File: config.mk
export PLATFORM = ihp-sg13g2
export DESIGN_NAME = decoder_sel_scanner
export DESIGN_NICKNAME = d
export VERILOG_FILES = /design/src/rtl/decoder_sel_scanner.sv
export SDC_FILE = /design/constraint.sdc
export NUM_CORES = 1
export LEC_CHECK = 0
export BUFFER_PORTS_ARGS = -buffer_cell sg13g2_buf_2
export CAP_MARGIN = 20
export CORE_MARGIN = 20
export CORE_UTILIZATION = 57
export DETAILED_ROUTE_END_ITERATION = 16
export PLACE_DENSITY = 0.84
export SLEW_MARGIN = 10
export SYNTH_ARGS = -nofsm -noshare
export SYNTH_HDL_FRONTEND = slang
export SYNTH_SLANG_ARGS = --single-unit
File: constraint.sdc
create_clock -name clk -period 1.6 [get_ports clk]
set_clock_uncertainty 0.1 [all_clocks]
set_input_delay 0.32 -clock clk [delete_from_list [all_inputs] [get_ports clk]]
set_output_delay 0.32 -clock clk [all_outputs]
set_load 0.03 [all_outputs]
File: src/rtl/decoder_sel_scanner.sv
// Scan controller that walks the decoder select from 0 to last_sel with a programmable dwell.
// Optional feature macro: SCAN_SKIP_EN adds skip_mask to jump over masked addresses.
module decoder_sel_scanner #(
    parameter int SEL_W   = 3,
    parameter int DWELL_W = 8
) (
    input  logic               clk,
    input  logic               rst,
    input  logic               start,
    input  logic               stop,
    input  logic               mode_cont,
    input  logic [DWELL_W-1:0] dwell,
    input  logic [SEL_W-1:0]   last_sel,
`ifdef SCAN_SKIP_EN
    input  logic [2**SEL_W-1:0] skip_mask,
`endif
    output logic [SEL_W-1:0]   s,
    output logic               s_valid,
    output logic               step,
    output logic               busy,
    output logic               done
);

    localparam int NADDR = 2**SEL_W;
    localparam int AW    = SEL_W + 1;

    localparam logic [0:0] S_IDLE = 1'b0;
    localparam logic [0:0] S_RUN  = 1'b1;

    logic [0:0]         r_state;
    logic [SEL_W-1:0]   r_s;
    logic               r_s_valid;
    logic               r_step;
    logic               r_busy;
    logic               r_done;
    logic [DWELL_W-1:0] r_cnt;
    logic [DWELL_W-1:0] r_dwell;
    logic [SEL_W-1:0]   r_last;
    logic               r_cont;

    logic [NADDR-1:0]   w_mask_in;
    logic [NADDR-1:0]   w_mask_run;
    logic [AW-1:0]      w_first;
    logic [AW-1:0]      w_next;
    logic [AW-1:0]      w_wrap;

`ifdef SCAN_SKIP_EN
    logic [NADDR-1:0]   r_mask;
    assign w_mask_in  = skip_mask;
    assign w_mask_run = r_mask;
`else
    assign w_mask_in  = '0;
    assign w_mask_run = '0;
`endif

    // Lowest unmasked address in [base, last]; MSB of the result flags a hit.
    function automatic logic [AW-1:0] f_seek(
        input logic [NADDR-1:0] mask,
        input logic [AW-1:0]    base,
        input logic [SEL_W-1:0] last
    );
        logic [AW-1:0] res;
        res = '0;
        for (int i = NADDR - 1; i >= 0; i--) begin
            if (!mask[i] && (AW'(i) >= base) && (SEL_W'(i) <= last))
                res = {1'b1, SEL_W'(i)};
        end
        return res;
    endfunction

    assign w_first = f_seek(w_mask_in, '0, last_sel);
    assign w_next  = f_seek(w_mask_run, {1'b0, r_s} + AW'(1), r_last);
    assign w_wrap  = f_seek(w_mask_run, '0, r_last);

    always_ff @(posedge clk or posedge rst) begin
        if (rst) begin
            r_state   <= S_IDLE;
            r_s       <= '0;
            r_s_valid <= 1'b0;
            r_step    <= 1'b0;
            r_busy    <= 1'b0;
            r_done    <= 1'b0;
            r_cnt     <= '0;
            r_dwell   <= '0;
            r_last    <= '0;
            r_cont    <= 1'b0;
`ifdef SCAN_SKIP_EN
            r_mask    <= '0;
`endif
        end else begin
            r_step <= 1'b0;
            r_done <= 1'b0;
            unique case (r_state)
                S_IDLE: begin
                    if (start && !stop && w_first[SEL_W]) begin
                        r_dwell   <= dwell;
                        r_last    <= last_sel;
                        r_cont    <= mode_cont;
`ifdef SCAN_SKIP_EN
                        r_mask    <= skip_mask;
`endif
                        r_state   <= S_RUN;
                        r_s       <= w_first[SEL_W-1:0];
                        r_s_valid <= 1'b1;
                        r_busy    <= 1'b1;
                        r_step    <= 1'b1;
                        r_cnt     <= dwell;
                    end
                end
                S_RUN: begin
                    // Abort wins over hold expiry and never produces done.
                    if (stop) begin
                        r_state   <= S_IDLE;
                        r_s       <= '0;
                        r_s_valid <= 1'b0;
                        r_busy    <= 1'b0;
                    end else if (r_cnt != '0) begin
                        r_cnt <= r_cnt - DWELL_W'(1);
                    end else if (w_next[SEL_W]) begin
                        r_s    <= w_next[SEL_W-1:0];
                        r_step <= 1'b1;
                        r_cnt  <= r_dwell;
                    end else if (r_cont) begin
                        r_s    <= w_wrap[SEL_W-1:0];
                        r_step <= 1'b1;
                        r_cnt  <= r_dwell;
                    end else begin
                        r_state   <= S_IDLE;
                        r_s       <= '0;
                        r_s_valid <= 1'b0;
                        r_busy    <= 1'b0;
                        r_done    <= 1'b1;
                    end
                end
                default: begin
                    r_state   <= S_IDLE;
                    r_s       <= '0;
                    r_s_valid <= 1'b0;
                    r_busy    <= 1'b0;
                end
            endcase
        end
    end

    assign s       = r_s;
    assign s_valid = r_s_valid;
    assign step    = r_step;
    assign busy    = r_busy;
    assign done    = r_done;

endmodule

File: ihp-sg13g2_excerpts/config.mk
# Some lines of ihp-sg13g2/config.mk
# The design's config.mk overrides what is set with ?=.
export DONT_USE_CELLS += \
sg13g2_lgcp_1 \
sg13g2_sighold \
sg13g2_slgcp_1 \
sg13g2_dfrbp_2
export IO_PLACER_V ?= Metal2
export IO_PLACER_H ?= Metal3
export MIN_ROUTING_LAYER    ?= Metal2
export MAX_ROUTING_LAYER    ?= Metal5
File: ihp-sg13g2_excerpts/tech.lef
# Some lines of ihp-sg13g2/lef/sg13g2_tech.lef
LAYER Metal1
  TYPE ROUTING ;
  DIRECTION HORIZONTAL ;
  PITCH 0.42 ;
  WIDTH 0.16 ;
END Metal1
LAYER Metal2
  TYPE ROUTING ;
  DIRECTION VERTICAL ;
  PITCH 0.48 ;
  WIDTH 0.20 ;
END Metal2
LAYER Metal3
  TYPE ROUTING ;
  DIRECTION HORIZONTAL ;
  PITCH 0.42 ;
  WIDTH 0.20 ;
END Metal3
LAYER Metal4
  TYPE ROUTING ;
  DIRECTION VERTICAL ;
  PITCH 0.48 ;
  WIDTH 0.20 ;
END Metal4
LAYER Metal5
  TYPE ROUTING ;
  DIRECTION HORIZONTAL ;
  PITCH 0.42 ;
  WIDTH 0.20 ;
END Metal5
# Some lines of ihp-sg13g2/lef/sg13g2_stdcell.lef
SITE CoreSite
  CLASS CORE ;
  SIZE 0.48 BY 3.78 ;
END CoreSite
File: ihp-sg13g2_excerpts/setRC.tcl
# Some lines of ihp-sg13g2/setRC.tcl
# Resistance in kohm and capacitance in pF, per um of wire. Final timing uses extracted values instead.
set_layer_rc -layer Metal2 -resistance 2.53519E-03 -capacitance 1.69121E-04
set_layer_rc -layer Metal3 -resistance 1.54329E-03 -capacitance 1.82832E-04
set_layer_rc -layer Metal4 -resistance 6.31424E-04 -capacitance 1.66454E-04
set_layer_rc -layer Metal5 -resistance 6.84051E-04 -capacitance 8.57431E-05
set_wire_rc -signal -resistance 2.07259E-03 -capacitance 1.73072E-04
set_wire_rc -clock -resistance 2.48603E-03 -capacitance 1.44812E-04
File: ihp-sg13g2_excerpts/cells.lib
/* Excerpt of the cell library that the flow read, with its values unchanged. It holds, for a
   selection of cell families, the type with the most instances after synthesis. Some cells of the
   worst setup path after layout are included. Some of that path's arcs have their delay table, with
   only the index points near the path's slews and loads. Where several tables fit an arc's edges,
   the slowest sets its delay; tables that set no delay on this path are left out. Further tables
   are examples, with their first few index points only. Other cells, attributes and tables are
   omitted. */
/* ihp-sg13g2/lib/sg13g2_stdcell_typ_1p20V_25C.lib */
library (sg13g2_stdcell_typ_1p20V_25C) {
  delay_model : table_lookup;
  capacitive_load_unit (1,pf);
  leakage_power_unit : "1pW";
  time_unit : "1ns";
  voltage_unit : "1V";
  input_threshold_pct_fall : 50;
  input_threshold_pct_rise : 50;
  nom_temperature : 25;
  nom_voltage : 1.2;
  output_threshold_pct_fall : 50;
  output_threshold_pct_rise : 50;
  slew_lower_threshold_pct_fall : 20;
  slew_lower_threshold_pct_rise : 20;
  slew_upper_threshold_pct_fall : 80;
  slew_upper_threshold_pct_rise : 80;
  operating_conditions (sg13g2_stdcell_typ_1p20V_25C) {
    process : 1;
    temperature : 25;
    voltage : 1.2;
  }
  lu_table_template (TIMING_DELAY_7x7ds1) {
    variable_1 : input_net_transition;
    variable_2 : total_output_net_capacitance;
  }
  power_lut_template (passive_POWER_7x1ds1) {
    variable_1 : input_transition_time;
  }
  cell (sg13g2_a21oi_1) {
    area : 9.072;
    cell_leakage_power : 114.477;
    pin (Y) {
      direction : "output";
      function : "!((A1*A2)+B1)";
      max_capacitance : 0.3;
    }
    pin (A1) {
      direction : "input";
      capacitance : 0.00301392;
      rise_capacitance : 0.00298592;
      fall_capacitance : 0.00304192;
    }
    pin (A2) {
      direction : "input";
      capacitance : 0.00304949;
      rise_capacitance : 0.00309582;
      fall_capacitance : 0.00300316;
    }
    pin (B1) {
      direction : "input";
      capacitance : 0.00287829;
      rise_capacitance : 0.0029488;
      fall_capacitance : 0.00280779;
    }
  }
  cell (sg13g2_a221oi_1) {
    area : 14.5152;
    pin (Y) {
      direction : "output";
      function : "!((A1*A2)+(B1*B2)+C1)";
      max_capacitance : 0.3;
      timing () {
        related_pin : "B1";
        timing_sense : negative_unate;
        timing_type : combinational;
        when : "(A1 * !A2 * B2 * !C1)";
        cell_fall (TIMING_DELAY_7x7ds1) {
          index_1 ("0.0186, 0.0966");
          index_2 ("0.001, 0.0234, 0.039");
          values ( \
            "0.0456987, 0.140543, 0.204977", \
            "0.0772352, 0.182867, 0.247744" \
          );
        }
      }
    }
    pin (A1) {
      direction : "input";
      capacitance : 0.00296655;
      rise_capacitance : 0.00294125;
      fall_capacitance : 0.00299185;
    }
    pin (A2) {
      direction : "input";
      capacitance : 0.00300247;
      rise_capacitance : 0.00305076;
      fall_capacitance : 0.00295419;
    }
    pin (B1) {
      direction : "input";
      capacitance : 0.00292453;
      rise_capacitance : 0.00291621;
      fall_capacitance : 0.00293285;
    }
    pin (B2) {
      direction : "input";
      capacitance : 0.00302059;
      rise_capacitance : 0.00308525;
      fall_capacitance : 0.00295594;
    }
    pin (C1) {
      direction : "input";
      capacitance : 0.0028559;
      rise_capacitance : 0.00293337;
      fall_capacitance : 0.00277843;
    }
  }
  cell (sg13g2_buf_1) {
    area : 7.2576;
    pin (X) {
      direction : "output";
      function : "A";
      max_capacitance : 0.3;
      timing () {
        related_pin : "A";
        timing_sense : positive_unate;
        timing_type : combinational;
        cell_fall (TIMING_DELAY_7x7ds1) {
          index_1 ("0.0966, 0.174");
          index_2 ("0.001, 0.0234, 0.039");
          values ( \
            "0.0854813, 0.142136, 0.177085", \
            "0.105421, 0.163464, 0.198522" \
          );
        }
      }
    }
    pin (A) {
      direction : "input";
      capacitance : 0.00226339;
      rise_capacitance : 0.00229273;
      fall_capacitance : 0.00223405;
    }
  }
  cell (sg13g2_dfrbpq_1) {
    area : 48.9888;
    cell_leakage_power : 510.516;
    pin (Q) {
      direction : "output";
      function : "IQ";
      max_capacitance : 0.3;
    }
    pin (CLK) {
      direction : "input";
      capacitance : 0.00276968;
      rise_capacitance : 0.00296935;
      fall_capacitance : 0.00253673;
      internal_power () {
        rise_power (passive_POWER_7x1ds1) {
          index_1 ("0.0186, 0.0966, 0.174");
          values ( \
            "0.0110468, 0.0106605, 0.0106869" \
          );
        }
      }
    }
    pin (D) {
      direction : "input";
      capacitance : 0.00141962;
      rise_capacitance : 0.00140953;
      fall_capacitance : 0.00142972;
    }
    pin (RESET_B) {
      direction : "input";
      capacitance : 0.00508666;
      rise_capacitance : 0.00509659;
      fall_capacitance : 0.00507838;
    }
    ff (IQ,IQN) {
      clear : "RESET_B'";
      clocked_on : "CLK";
      next_state : "D";
    }
  }
  cell (sg13g2_mux2_1) {
    area : 18.144;
    cell_leakage_power : 246.339;
    pin (X) {
      direction : "output";
      function : "(!S*A0)+(S*A1)";
      max_capacitance : 0.3;
    }
    pin (A0) {
      direction : "input";
      capacitance : 0.00278055;
      rise_capacitance : 0.00282301;
      fall_capacitance : 0.00273808;
    }
    pin (A1) {
      direction : "input";
      capacitance : 0.00288461;
      rise_capacitance : 0.0029269;
      fall_capacitance : 0.00284232;
    }
    pin (S) {
      direction : "input";
      capacitance : 0.00505031;
      rise_capacitance : 0.00509659;
      fall_capacitance : 0.00500403;
    }
  }
  cell (sg13g2_nor2_1) {
    area : 7.2576;
    cell_leakage_power : 82.9235;
    pin (Y) {
      direction : "output";
      function : "!(A+B)";
      max_capacitance : 0.3;
    }
    pin (A) {
      direction : "input";
      capacitance : 0.00304068;
      rise_capacitance : 0.00301218;
      fall_capacitance : 0.00306918;
    }
    pin (B) {
      direction : "input";
      capacitance : 0.00291906;
      rise_capacitance : 0.00299277;
      fall_capacitance : 0.00284534;
    }
  }
  cell (sg13g2_nor2b_1) {
    area : 9.072;
    pin (Y) {
      direction : "output";
      function : "!(A+!B_N)";
      max_capacitance : 0.3;
      timing () {
        related_pin : "B_N";
        timing_sense : positive_unate;
        timing_type : combinational;
        cell_rise (TIMING_DELAY_7x7ds1) {
          index_1 ("0.0966, 0.174");
          index_2 ("0.001, 0.0234, 0.039");
          values ( \
            "0.105429, 0.236985, 0.327056", \
            "0.126989, 0.258726, 0.348764" \
          );
        }
      }
    }
    pin (A) {
      direction : "input";
      capacitance : 0.00292348;
      rise_capacitance : 0.00299738;
      fall_capacitance : 0.00284958;
    }
    pin (B_N) {
      direction : "input";
      capacitance : 0.00226593;
      rise_capacitance : 0.00229613;
      fall_capacitance : 0.00223574;
    }
  }
  cell (sg13g2_o21ai_1) {
    area : 9.072;
    cell_leakage_power : 126.64;
    pin (Y) {
      direction : "output";
      function : "!((A1+A2)*B1)";
      max_capacitance : 0.3;
      timing () {
        related_pin : "A1";
        timing_sense : negative_unate;
        timing_type : combinational;
        cell_fall (TIMING_DELAY_7x7ds1) {
          index_1 ("0.0966, 0.174, 0.3294, 0.6408");
          index_2 ("0.001, 0.0234");
          values ( \
            "0.0732122, 0.176555", \
            "0.089886, 0.206298", \
            "0.11147, 0.254549", \
            "0.137592, 0.328458" \
          );
        }
      }
    }
    pin (A1) {
      direction : "input";
      capacitance : 0.00337155;
      rise_capacitance : 0.00346418;
      fall_capacitance : 0.00327892;
    }
    pin (A2) {
      direction : "input";
      capacitance : 0.0033406;
      rise_capacitance : 0.00352754;
      fall_capacitance : 0.00315366;
    }
    pin (B1) {
      direction : "input";
      capacitance : 0.00320963;
      rise_capacitance : 0.00329962;
      fall_capacitance : 0.00311964;
    }
  }
}
== The excerpt's cells in the synthesized netlist ==
Instances and area
  dfrbpq_1: number 27, area of all instances 1322.7 sq um
  o21ai_1: number 26, area of all instances 235.9 sq um
  mux2_1: number 11, area of all instances 199.6 sq um
  a21oi_1: number 11, area of all instances 99.8 sq um
  nor2_1: number 11, area of all instances 79.8 sq um
  nor2b_1: number 5, area of all instances 45.4 sq um
  buf_1: number 4, area of all instances 29.0 sq um
  a221oi_1: number 3, area of all instances 43.5 sq um
  other types (18): number 65, area of all instances 622.2 sq um
  all cells: number 163, area of all instances 2677.9 sq um

== Slew, load and delay along the final worst setup path ==
Extracted parasitics: loads include the wires, and delays are computed at the effective capacitance, not at the whole load.
Launch
  kind: register -> register
  clock arrival at the launching flip-flop: 0.2017 ns
Arc by arc
  dfrbpq_1: arc CLK -> Q, transitions rise -> rise, input wire delay 0.0000 ns, input transition 0.0764 ns, load 0.0273 pF, cell delay 0.2604 ns, arrival at the output 0.4621 ns
  nor2b_1: arc B_N -> Y, transitions rise -> rise, input wire delay 0.0005 ns, input transition 0.1166 ns, load 0.0131 pF, cell delay 0.1823 ns, arrival at the output 0.6448 ns
  nand2b_1: arc A_N -> Y, transitions rise -> rise, input wire delay 0.0001 ns, input transition 0.1335 ns, load 0.0050 pF, cell delay 0.1074 ns, arrival at the output 0.7523 ns
  a221oi_1: arc B1 -> Y, transitions rise -> fall, input wire delay 0.0000 ns, input transition 0.0465 ns, load 0.0146 pF, cell delay 0.1168 ns, arrival at the output 0.8691 ns
  buf_1: arc A -> X, transitions fall -> fall, input wire delay 0.0003 ns, input transition 0.1291 ns, load 0.0168 pF, cell delay 0.1341 ns, arrival at the output 1.0036 ns
  nor3_1: arc A -> Y, transitions fall -> rise, input wire delay 0.0002 ns, input transition 0.0621 ns, load 0.0179 pF, cell delay 0.2414 ns, arrival at the output 1.2452 ns
  o21ai_1: arc A1 -> Y, transitions rise -> fall, input wire delay 0.0003 ns, input transition 0.2539 ns, load 0.0047 pF, cell delay 0.1223 ns, arrival at the output 1.3678 ns
End of the path
  arrival time: 1.3678 ns
  data required time: 1.5802 ns
  slack: 0.2124 ns

==> impl_metrics.env <==
export IMPL_clock_latency_ps=200
export IMPL_io_pins=23
export IMPL_groute_usage_overall=0.0629
export IMPL_vias=1376
export IMPL_synth_seq_area_share=0.494
export IMPL_dr_first_iter_drc_count=150
export IMPL_place_hpwl_um=4180
export IMPL_wl_per_cell_um=25.9
export IMPL_metal3_usage=0.0893
export IMPL_synthFlopType="dfrbpq_1"
export IMPL_area_growth_pct=12.5
export IMPL_fin_crit_sh=0.867
export IMPL_drtAntennaViolNets=0
export IMPL_synth_simple_gate_area_share=0.207
export IMPL_fin_tns_setup_ps=0
export IMPL_grt_first_pass_wirelength_um=8500
export IMPL_end_kind="flip-flop"
export IMPL_htree_num_levels=2
export IMPL_p_switching_mw=0.324
export IMPL_drive_gt1_frac=0.164
export IMPL_rows=17
export IMPL_cellPowerDensity_mw_per_mm2=507
export IMPL_num_tap_cells=0
export IMPL_fin_crit_ps=1390
export IMPL_relSlewSlack=0.884
export IMPL_wl_metal2_um=2670
export IMPL_busiest_layer="Metal2"
export IMPL_vdd_drop_max_v=0.00238
export IMPL_status="complete, no violations"
export IMPL_synthCells=163
export IMPL_slowest_stage="dfrbpq_1"
export IMPL_worstPathMaxFanout=6
export IMPL_p_leak_nw=99.0
export IMPL_start_util=0.611
export IMPL_p_sw_frac=0.212
export IMPL_routed_via_density=6.85
export IMPL_synth_seq_cells=27
export IMPL_cpPeakStageDelay_ps=260
export IMPL_core_area_mm2=0.00438
export IMPL_hp_class="input port to flip-flop"
export IMPL_crit_family="simple AND/OR/NAND/NOR gates"
export IMPL_p_int_mw=1.20
export IMPL_cts_buffers_inserted=5
export IMPL_cts_root_buf="buf_2"
export IMPL_use_metal2=0.173
export IMPL_cts_sinks=27
export IMPL_rsz0062_at_grt="false"
export IMPL_gp_congestion=0.504
export IMPL_cp_arrival_ps=1370
export IMPL_fmax_mhz=721
export IMPL_hold_buffers=0
export IMPL_ys_top_cells_by_count="dfrbpq_1 (27), o21ai_1 (26)"
export IMPL_grt_max_degree=9
export IMPL_clockPowerShare=0.130
export IMPL_port_buffers=22
export IMPL_placed_cell_area_mm2=0.00296
export IMPL_netlist_area_mm2=0.00268
export IMPL_synth_comb_area_leader="simple AND/OR/NAND/NOR gates"
export IMPL_metal3WireLength_um=2100
export IMPL_fin_util=0.688
export IMPL_syn_num_nets=179
export IMPL_whs_ps=177
export IMPL_fp_dieArea_mm2=0.0118
export IMPL_synth_xor_area_frac=0.0108
export IMPL_crit_required_ps=1580
export IMPL_die_w_um=109
export IMPL_firstDrtPassIters=4
export IMPL_yosysUniqueCellTypes=26
export IMPL_grt_use_metal4=0.000809
export IMPL_slew_violations=0
export IMPL_yosys_mux_area_fraction=0.0745
export IMPL_finalHoldViolCount=0
export IMPL_finalNetCount=218
export IMPL_startpoint_type="flip-flop"
export IMPL_post_route_drc_count=0
export IMPL_synth_top_area_share=0.494
export IMPL_clock_tree_buffer_depth=2
export IMPL_cp_cell_sequence="nor2b_1 > nand2b_1 > a221oi_1 > buf_1 > nor3_1 > o21ai_1"
export IMPL_cts_tree="done"
export IMPL_p_comb_frac=0.153
export IMPL_synth_compound_area_share=0.181
export IMPL_max_cap_violations=0
export IMPL_grt_pass1_vias=1363
export IMPL_wl_um=5210
export IMPL_cts_setup_buffers=0
export IMPL_stdcell_area_mm2=0.00301
export IMPL_metal4_wirelength_um=433
export IMPL_drv_fanout=0
export IMPL_die_y_um=109
export IMPL_seq_power_share=0.717
export IMPL_ys_warn_count=1
export IMPL_cts_resized=0
export IMPL_setup_viol=0
export IMPL_syn_avg_cell_area_um2=16.4
export IMPL_synth_area_leaders="dfrbpq_1 (49%), o21ai_1 (8.8%), mux2_1 (7.5%), a21oi_1 (3.7%), nand2b_1 (3.0%)"
export IMPL_antenna_found_initial=0
export IMPL_timing_setup_critical_path_class="flip-flop to flip-flop"
export IMPL_clk_pin_slew_ps=80
export IMPL_gr_total_overflow=0
export IMPL_worst_pin_slew_ps=290
export IMPL_num_antenna_cells=0
export IMPL_crit_buf_inv=1
export IMPL_synth_most_common_cell="dfrbpq_1"
export IMPL_yosys_area_top_type="dfrbpq_1"
layout make-up:
class / instances / area, um^2
Clock buffer: 5 / 45.4
Clock inverter: 1 / 5.44
Fill cell: 224 / 1370
Inverter: 11 / 59.9
Multi-Input combinational cell: 121 / 1270
Sequential cell: 27 / 1320
Timing Repair Buffer: 36 / 312
cell usage in the layout, fill, tap and decap left out, drive strengths merged:
cell    instances
and2            2
nor4            4
or4             1
a221oi          3
inv            12
nand3           3
o21ai          26
nor2b           6
buf            41
or3             1
nand2b          9
a21oi          11
a21o            4
nor2           11
or2             2
nand4           1
a22oi           5
and4            1
mux2           11
dfrbpq         27
xor2            2
nand2          10
nor3            6
nand3b          2
path summary, 6_finish.rpt:
check,start,end,slack (ps),cells past startpoint
worst min-delay path,stop,step,180,2
worst max register to register,s[1],r_cnt[3],210,6
worst min register to register,r_dwell[5],r_dwell[5],220,2
worst max-delay path,s[1],r_cnt[3],210,6
max in group asynchronous,rst,r_last[0],710,4
min in group asynchronous,rst,r_dwell[4],350,2
per-stage QoR:
stage                     worst slack (ps)  total power [mW]  instances
after CTS                              243              1.53        201
after detailed placement               257              1.34        195
final                                  212              1.53        201
after global routing                   153              1.58        201
after global placement                 306              1.33        195
after floorplan                        242              1.26        163
state kept, by name, indices dropped and copies added, names as in the netlist:
signal	cells
s	3
done	1
step	1
r_cnt	8
r_dwell	8
r_last	3
r_state	1
r_cont	1
busy	1
metal layers:
metal / up-vias / share of wire
Metal1: 676 / -
Metal2: 624 / 0.51
Metal3: 76 / 0.40
Metal4: 0 / 0.083
Metal5: - / 0
power by group through the flow:
| stage | logic [mW] | clock network, mW | registers, mW |
|---|---|---|---|
| after floorplan | 0.161 | 0 | 1.09 |
| after CTS | 0.232 | 0.201 | 1.09 |
| after global placement | 0.222 | 0 | 1.11 |
| final | 0.233 | 0.199 | 1.10 |
| after detailed placement | 0.230 | 0 | 1.11 |
| after global routing | 0.257 | 0.221 | 1.10 |
logic make-up (layout without fill, tap and decap cells):
logic type                Yosys count  in the layout
and+or+nand+nor                    59             59
buffers and inverters              15             53
xor gates and xnor gates            2              2
AOI/OAI and AO/OA                  49             49
muxes                              11             11
DFF                                27             27
Power figures use the tool's default switching activity.
